`src/rtl/comb_bool_eval.sv`:
```
// Y = A&B | ~B&C computed three ways (gates, NAND-only, expression), cross-checked,
// with a self-test operand sweep, registered Y and sticky disagreement flag.
module comb_bool_eval (
  input  logic       clk,
  input  logic       rst_n,
  input  logic       a,
  input  logic       b,
  input  logic       c,
  input  logic       self_test,
  output logic [2:0] count,
  output wire        y_struct,
  output wire        y_nand,
  output logic       y_cont,
  output logic       mismatch,
  output logic       y_reg,
  output logic       err_sticky,
  output logic       sweep_done
);

  logic [2:0] count_q, count_d;
  logic       y_reg_q, y_reg_d;
  logic       err_q, err_d;
  logic       sweep_q, sweep_d;
  logic       op_a, op_b, op_c;

  // Operand source switches combinationally; the counter itself is untouched.
  assign {op_a, op_b, op_c} = self_test ? count_q : {a, b, c};

  wire s_nb, s_t1, s_t2;
  not g_s_nb (s_nb, op_b);
  and g_s_t1 (s_t1, op_a, op_b);
  and g_s_t2 (s_t2, s_nb, op_c);
  or  g_s_y  (y_struct, s_t1, s_t2);

  wire nand_n1, nand_nb, nand_n2;
  nand g_n1 (nand_n1, op_a, op_b);
  nand g_nb (nand_nb, op_b, op_b);
  nand g_n2 (nand_n2, nand_nb, op_c);
  nand g_ny (y_nand, nand_n1, nand_n2);

  assign y_cont   = (op_a & op_b) | (~op_b & op_c);
  assign mismatch = (y_struct ^ y_nand) | (y_nand ^ y_cont);

  always_comb begin
    count_d = count_q;
    sweep_d = 1'b0;
    if (self_test) begin
      count_d = count_q + 3'd1;
      sweep_d = (count_q == 3'd7);
    end
    y_reg_d = y_cont;
    err_d   = err_q | mismatch;
  end

  always_ff @(posedge clk or negedge rst_n) begin
    if (!rst_n) begin
      count_q <= 3'd0;
      y_reg_q <= 1'b0;
      err_q   <= 1'b0;
      sweep_q <= 1'b0;
    end else begin
      count_q <= count_d;
      y_reg_q <= y_reg_d;
      err_q   <= err_d;
      sweep_q <= sweep_d;
    end
  end

  assign count      = count_q;
  assign y_reg      = y_reg_q;
  assign err_sticky = err_q;
  assign sweep_done = sweep_q;

endmodule

```
`config.mk`:
```
export PLATFORM = ihp-sg13g2
export DESIGN_NAME = comb_bool_eval
export DESIGN_NICKNAME = d
export VERILOG_FILES = /design/src/rtl/comb_bool_eval.sv
export SDC_FILE = /design/constraint.sdc
export NUM_CORES = 1
export LEC_CHECK = 0
export ABC_AREA = 1
export BUFFER_PORTS_ARGS = -buffer_cell sg13g2_buf_2
export CAP_MARGIN = 20
export CORE_AREA = 20 20 83 86
export CTS_CLUSTER_DIAMETER = 60
export CTS_CLUSTER_SIZE = 5
export DETAILED_ROUTE_END_ITERATION = 8
export DIE_AREA = 0 0 103 106
export GPL_TIMING_DRIVEN = 0
export PLACE_DENSITY_LB_ADDON = 0.1
export SYNTH_ARGS = -nofsm -noshare
export SYNTH_HDL_FRONTEND = slang
export SYNTH_SLANG_ARGS = --single-unit
```
`constraint.sdc`:
```
create_clock -name clk -period 0.8 [get_ports clk]
set_input_delay 0.08 -clock clk [delete_from_list [all_inputs] [get_ports clk]]
set_output_delay 0.08 -clock clk [all_outputs]
set_load 0.01 [all_outputs]
```
==> impl_metrics.ini, run 1 <==
[status]
status = finished clean

[sta]
tns_ps = 0
tightest_slew_ps = 82.2
drv_fanout = 0
finClkSkew_ps = 0.715
setup_viol = 0
hold_viol = 0
hold_slack_ps = 107
slew_headroom_pct = 96.7
fin_crit_sh_pct = 97.5
finalMaxSlewViolations = 0
rsz0062_at_grt = true
fin_crit_ps = 780
fmax_mhz = 1280

[grt]
antenna_found_initial = 0
grt-ovfl-total = 0
grt_max_degree = 6
grt_pass1_wl_um = 1550
grt_pass1_vias = 239
grt_use_total_pct = 1.50

[route]
firstDrtPassIters = 3
vias = 202
postRouteAntennaNets = 0
wl_um = 1010
drc = 0
routed_via_density = 4.12
wl_per_cell_um = 20.6
drtIter0Drc = 5

[clocking]
clkSlewWorstSetupHoldPaths_ps = 40
cts_buffers = 3
clock_latency_ps = 140
clkSinkCount = 5
hold_buffers = 0
ctsRootBufferMaster = buf_2
cts_buffer_depth = 2
htreeDepth = 1
cts_tree = done

[place]
dp_cells = 42
io_buffers = 13
dp_hpwl_um = 836
gp_congestion = 0.497
place_area_um2 = 566

[synthesis]
netlist.area_leader.share_pct = 55.6
synth_warnings = 1
synth.most_common_cell = nand2_1
ys_seq_elements = 5
ys_top_cells_by_area = dfrbpq_1, nand2_1, nor2_2
seq_area_frac_synth_pct = 55.6
synth.distinct_cells = 12
syn_inst = 28
yosysTopAreaCell = dfrbpq_1
syn_area_um2 = 441
synth_common_cells = nand2_1, dfrbpq_1, buf_1
yosys_most_used_dff = dfrbpq_1
syn_avg_cell_area_um2 = 15.7

[final_layout]
final_layout_size_suffix_gt1_share_pct = 59.2
design_area_um2 = 646
stdcell_count = 49
fin_nets = 56
area_growth_pct = 46.5
n_antenna_cell = 0
largest_reg_flops = 3

[floorplanning]
io_pins = 16
design.die.area_um2 = 10900
die_h_um = 106
start_util_pct = 11.7
core_area_um2 = 3770
tap_cells = 0
die_width_um = 103
rows = 16

[setup_path]
worst-path-max-fanout = 4
start_kind = flop
worstSetupEndpointType = primary output
criticalPathCategory = reg -> out
crit_arrival_ps = 700
required_ps = 720

[run]
maxCapViolCount = 0

[pwr]
finalPower_mw = 1.06
p_per_area_nw_per_um2 = 1640
leakagePower_nw = 197
vdd_drop_max_mv = 1.59

[min_path]
hp-class = in -> reg
worst max-delay path, stage by stage, from the launching register on:
cell and delay, ps:
dfrbpq_2 200, inv_2 40, nand2_2 30, nand2_2 50, nand2_2 30, nand2_2 60, buf_1 70, buf_2 80
area by class of cell:
class                      instances  area (um2)
timing repair buffer              16         140
multi-input combinational         16         167
fill                             285        3130
buffer                             4        29.0
clock inverter                     1        5.44
tie                                2        14.5
inverter                           2        12.7
clock buffer                       3        27.2
sequential                         5         250
where the power goes:
group / switching [mW] / internal (mW) / total, mW
Combinational: 0.181 / 0.186 / 0.367
Sequential: 0.0543 / 0.494 / 0.548
Clock: 0.0641 / 0.0772 / 0.142
what timing repair did:
action,CTS,global route
pin swaps,0,0
resized for setup,8,1
setup buffers,3,0
setup endpoints to repair,3,2
cloned,0,0
path summary, 6_finish.rpt:
kind / start / endpoint / slack [ps] / cells past startpoint
max: count[1] / y_struct / 20 / 7
min: self_test / count[0] / 110 / 2
max reg2reg: count[1] / y_reg / 210 / 6
min reg2reg: count[0] / count[0] / 300 / 1
max in group asynchronous: rst_n / count[0] / 620 / 1
min in group asynchronous: rst_n / count[1] / 160 / 1
routing by layer:
layer	routed length [um]	part of all wire, %	up-vias	GRT usage [%]
Metal5	0	0	-	0
Metal4	0	0	0	0
Metal3	492	49	0	2.47
Metal2	517	51	81	3.72
Metal1	-	-	121	-
layout by cell type, fill, tap and decap left out:
cell | synthesis | layout
nor2_1 | 2 | 2
nor2_2 | 3 | 3
dfrbpq_2 | 0 | 3
xnor2_1 | 1 | 1
nand2_2 | 1 | 6
buf_2 | 0 | 16
nor2b_1 | 1 | 1
buf_1 | 4 | 7
xor2_1 | 1 | 1
dfrbpq_1 | 5 | 2
nand2b_1 | 1 | 1
tielo | 1 | 2
inv_2 | 0 | 1
nand2_1 | 6 | 1
inv_1 | 2 | 2
through the flow:
stage	utilization [%]	setup slack [ps]
floorplan	-	128
global placement	15.0	40.6
detailed placement	15.0	32.1
CTS	17.0	1.06
global route	17.1	-45.9
finish	17.1	20.3
logic make-up (layout without fill, tap and decap cells):
group / after synthesis / after routing / synth area share [%]
other cells: 1 / 2 / 1.65
xor+xnor: 2 / 2 / 6.58
buf+inv: 6 / 26 / 9.05
simple gates: 14 / 14 / 27.2
flops: 5 / 5 / 55.6
Note: power is estimated with default switching activity, not from simulation.
==> run 2, diff against run 1 <==
- ABC_AREA: 1 -> default
==> impl_metrics.ini, run 2 <==
[clocking]
cts_buffer_depth = 2
htreeDepth = 1
cts_buffers = 3
hold_buffers = 0
ctsRootBufferMaster = buf_2
clock_latency_ps = 140
clkSinkCount = 5
cts_tree = done
clkSlewWorstSetupHoldPaths_ps = 40

[pwr]
p_clk_share_pct = 13.3
switching_share_pct = 25.3
seqPwrFrac_pct = 52.5
internal-power_mw = 0.787
comb_power_share_pct = 34.2
power_switching_mw = 0.267
p_per_area_nw_per_um2 = 1750
finalPower_mw = 1.05
vdd_drop_max_mv = 9.75
leakagePower_nw = 197

[floorplanning]
start_util_pct = 10.8
rows = 16
design.die.area_um2 = 10900
io_pins = 16
tap_cells = 0
die_h_um = 106
core_area_um2 = 3770
die_width_um = 103

[route]
wl_per_cell_um = 23.3
drtIter0Drc = 9
vias = 175
routed_via_density = 4.17
wl_um = 980
drc = 0
firstDrtPassIters = 2
postRouteAntennaNets = 0

[sta]
drv_fanout = 0
slew_headroom_pct = 95.4
fin_crit_sh_pct = 109
hold_viol = 0
fin_crit_ps = 869
fmax_mhz = 1150
finalMaxSlewViolations = 0
layout_setup_ws_ps = -69.0
finClkSkew_ps = 1.64
setup_viol = 3
tightest_slew_ps = 116
rsz0062_at_grt = true
hold_slack_ps = 104
tns_ps = -146

[synthesis]
yosys_most_used_dff = dfrbpq_1
syn_area_um2 = 408
syn_avg_cell_area_um2 = 20.4
yosysTopAreaCell = dfrbpq_1
ys_top_cells_by_area = dfrbpq_1, mux2_1, buf_1
seq_area_frac_synth_pct = 60.0
netlist.area_leader.share_pct = 60.0
synth.distinct_cells = 10
ys_seq_elements = 5
synth_warnings = 1
synth.most_common_cell = dfrbpq_1
syn_inst = 20
synth_common_cells = dfrbpq_1, buf_1, mux2_1

[final_layout]
n_antenna_cell = 0
fin_nets = 49
largest_reg_flops = 3
area_growth_pct = 47.1
stdcell_count = 42
mostFrequentLayoutCell = buf_2
final_layout_size_suffix_gt1_share_pct = 45.2
most-common-layout-cells = buf_2, buf_1, mux2_1, dfrbpq_2
n_fill_cell = 292

[min_path]
hp-class = in -> reg
holdPathStages = 2

[grt]
grt_pass1_vias = 226
grt_use_total_pct = 1.49
grt-ovfl-total = 0
antenna_found_initial = 0
grt_max_degree = 6
grt_pass1_wl_um = 1530

[place]
dp_cells = 34
gp_congestion = 0.474
io_buffers = 13

[setup_path]
crit_arrival_ps = 790
start_kind = flop
required_ps = 720
reg2reg_setup_slack_ps = 10
worst-path-max-fanout = 4
criticalPathCategory = reg -> out
r2r.worst_path.cells = 5
worstSetupEndpointType = primary output

[status]
status = finished with violations
violations = negative setup slack

[run]
maxCapViolCount = 0
## run 2: layout make-up
| class | count | area [um2] | area share [%] |
|---|---|---|---|
| plain buffers | 4 | 29.0 | 4.83 |
| clock buffers | 3 | 27.2 | 4.53 |
| clock inverters | 1 | 5.44 | 0.906 |
| inverters | 1 | 5.44 | 0.906 |
| multi-input cells | 9 | 122 | 20.2 |
| flip-flops and latches | 5 | 250 | 41.7 |
| tie cells | 2 | 14.5 | 2.42 |
| repair buffers | 17 | 147 | 24.5 |
## run 2: through the flow
stage	setup slack (ps)	instance area, um2	utilization (%)
floorplan	75.0	415	-
global placement	34.5	533	14.1
detailed placement	23.1	533	14.1
CTS	-81.7	606	16.1
global route	-132	601	15.9
finish	-69.0	601	15.9
## run 2: power by group through the flow
stage,clock [mW],combinational [mW],sequential [mW]
after floorplan,0,0.140,0.567
after global placement,0,0.326,0.552
after detailed placement,0,0.325,0.555
after CTS,0.145,0.381,0.550
after global routing,0.156,0.414,0.563
final,0.140,0.361,0.553
## run 2: per-layer routing
metal	share of wire (%)	routed length (um)	global-route usage (%)
Metal2	50	492	3.26
Metal3	50	487	2.76
Metal4	0	0	0
Metal5	0	0	0
## run 2: logic make-up after synthesis
family / after synthesis / synth area share (%)
AND/OR/NAND/NOR: 3 / 5.78
other: 1 / 1.78
multiplexers: 3 / 13.3
buffers and inverters: 5 / 8.44
flip-flops: 5 / 60.0
XOR/XNOR: 3 / 10.7
## run 2: worst max-delay path: stages (launching register included)
cell and delay [ps]:
dfrbpq_2 190, mux2_1 160, mux2_1 140, buf_1 80
buf_2 80
## run 2: what timing repair did
| action | CTS | global route |
|---|---|---|
| setup buffers | 5 | 0 |
| gates resized for setup | 2 | 1 |
| setup endpoints to repair | 3 | 4 |
## run 2: worst paths after layout
| kind | from | end |
|---|---|---|
| worst min register to register | count[0] | count[0] |
| max in group asynchronous | rst_n | y_reg |
| min in group asynchronous | rst_n | count[1] |
| worst min-delay path | self_test | count[0] |
| worst max register to register | count[1] | y_reg |
| worst max-delay path | count[1] | y_struct |
==> run 3, diff against run 2 <==
- clock period: 0.8 -> 1.05 ns (I/O delays scaled with it)
==> impl_metrics.ini, run 3 (synthesized netlist as in run 2, its figures left out) <==
[sta]
drv_fanout = 0
setup_viol = 0
hold_slack_ps = 129
tightest_slew_ps = 116
tns_ps = 0
finClkSkew_ps = 2.05
fmax_mhz = 1060
rsz0062_at_grt = false
fin_crit_sh_pct = 90.1
hold_viol = 0
slew_headroom_pct = 95.4
fin_crit_ps = 946
finalMaxSlewViolations = 0

[final_layout]
largest_reg_flops = 3
n_antenna_cell = 0
mostFrequentLayoutCell = buf_2
area_growth_pct = 38.7
final_layout_size_suffix_gt1_share_pct = 42.1
fin_nets = 45
most-common-layout-cells = buf_2, dfrbpq_1, buf_1

[floorplanning]
design.die.area_um2 = 10900
tap_cells = 0
die_h_um = 106
core_area_um2 = 3770
die_width_um = 103
start_util_pct = 10.8
io_pins = 16
rows = 16

[place]
gp_congestion = 0.474
io_buffers = 13

[grt]
grt_pass1_wl_um = 1440
antenna_found_initial = 0
grt-ovfl-total = 0
grt_pass1_vias = 214
grt_use_total_pct = 1.43
grt_max_degree = 6

[status]
status = finished clean

[pwr]
vdd_drop_max_mv = 5.29
leakagePower_nw = 200
p_per_area_nw_per_um2 = 1340

[min_path]
holdPathStages = 2
hold_path_startpoint = self_test
whs_endpoint = count[0]
hp-class = in -> reg

[clocking]
cts_buffers = 3
postCtsSetupRepairBufs = 0
clkSlewWorstSetupHoldPaths_ps = 40
cts_buffer_depth = 2
ctsRootBufferMaster = buf_2
cts_resized = 0
cts_tree = done
clock_latency_ps = 140
hold_buffers = 0
clkSinkCount = 5
htreeDepth = 1

[route]
vias = 166
postRouteAntennaNets = 0
routed_via_density = 4.37
drtIter0Drc = 11
wirelength_metal2_um = 451
drc = 0
firstDrtPassIters = 2
wl_um = 940
dr_wl_metal4_um = 0
wl_per_cell_um = 24.7
wl_metal3_um = 489

[setup_path]
r2r-start = count[1]
crit_chain = mux2_1, mux2_1, buf_1, buf_2
required_ps = 940
cpPeakStageDelay_ps = 220
worstSetupEndpointType = primary output
start_kind = flop
slowest_stage = dfrbpq_1
path_common_cell = mux2_1
rr_endpoint = y_reg
worst-path-max-fanout = 4
reg2reg_setup_slack_ps = 380
criticalPathCategory = reg -> out
r2r.worst_path.cells = 2
crit_arrival_ps = 840

[run]
maxCapViolCount = 0
-- run 3: cell types whose count changed in the layout (fill, tap and decap cells not counted) --
| cell | delta |
|---|---|
| dfrbpq_1 | +3 |
| dfrbpq_2 | -3 |
| buf_1 | -4 |
-- run 3: power by group --
group          switching, mW  internal (mW)
clock network         0.0475         0.0588
registers             0.0446          0.372
logic                  0.100          0.137
total                  0.192          0.568
-- run 3: layer usage --
metal	GRT usage [%]	part of all wire (%)	vias up
Metal5	0	0	-
Metal4	0	0	0
Metal3	2.76	52	0
Metal2	2.94	48	70
Metal1	-	-	96
-- run 3: worst max-delay path by stage --
stage,from,endpoint,slack (ps),cells after the start
floorplan,count[1],y_nand,300,3
global placement,count[1],y_nand,260,4
detailed placement,count[1],y_nand,250,4
CTS,count[1],y_nand,80,4
global route,count[1],y_nand,20,4
finish,count[1],y_struct,100,4
-- run 3: stage by stage --
step / utilization, % / setup WS, ps / power [mW] / cell area [um2] / instances
after global placement: 14.1 / 260 / 0.669 / 533 / 34
after floorplan: - / 300 / 0.538 / 415 / 21
final: 15.0 / 104 / 0.760 / 566 / 38
after global routing: 15.0 / 15.1 / 0.818 / 566 / 38
after detailed placement: 14.1 / 248 / 0.670 / 533 / 34
after CTS: 15.0 / 80.8 / 0.778 / 566 / 38
-- run 3: area by class of cell --
| class | count | area, um2 |
|---|---|---|
| multi-input combinational | 9 | 122 |
| inverter | 1 | 5.44 |
| sequential | 5 | 245 |
| timing repair buffer | 13 | 118 |
| fill | 292 | 3210 |
| tie | 2 | 14.5 |
| clock inverter | 1 | 5.44 |
| clock buffer | 3 | 27.2 |
| buffer | 4 | 29.0 |
-- run 3: worst max-delay path, delay by kind of cell (launching register included) --
family | cells | cell delay, ps
buffers and inverters | 2 | 160
flip-flops | 1 | 220
multiplexers | 2 | 320
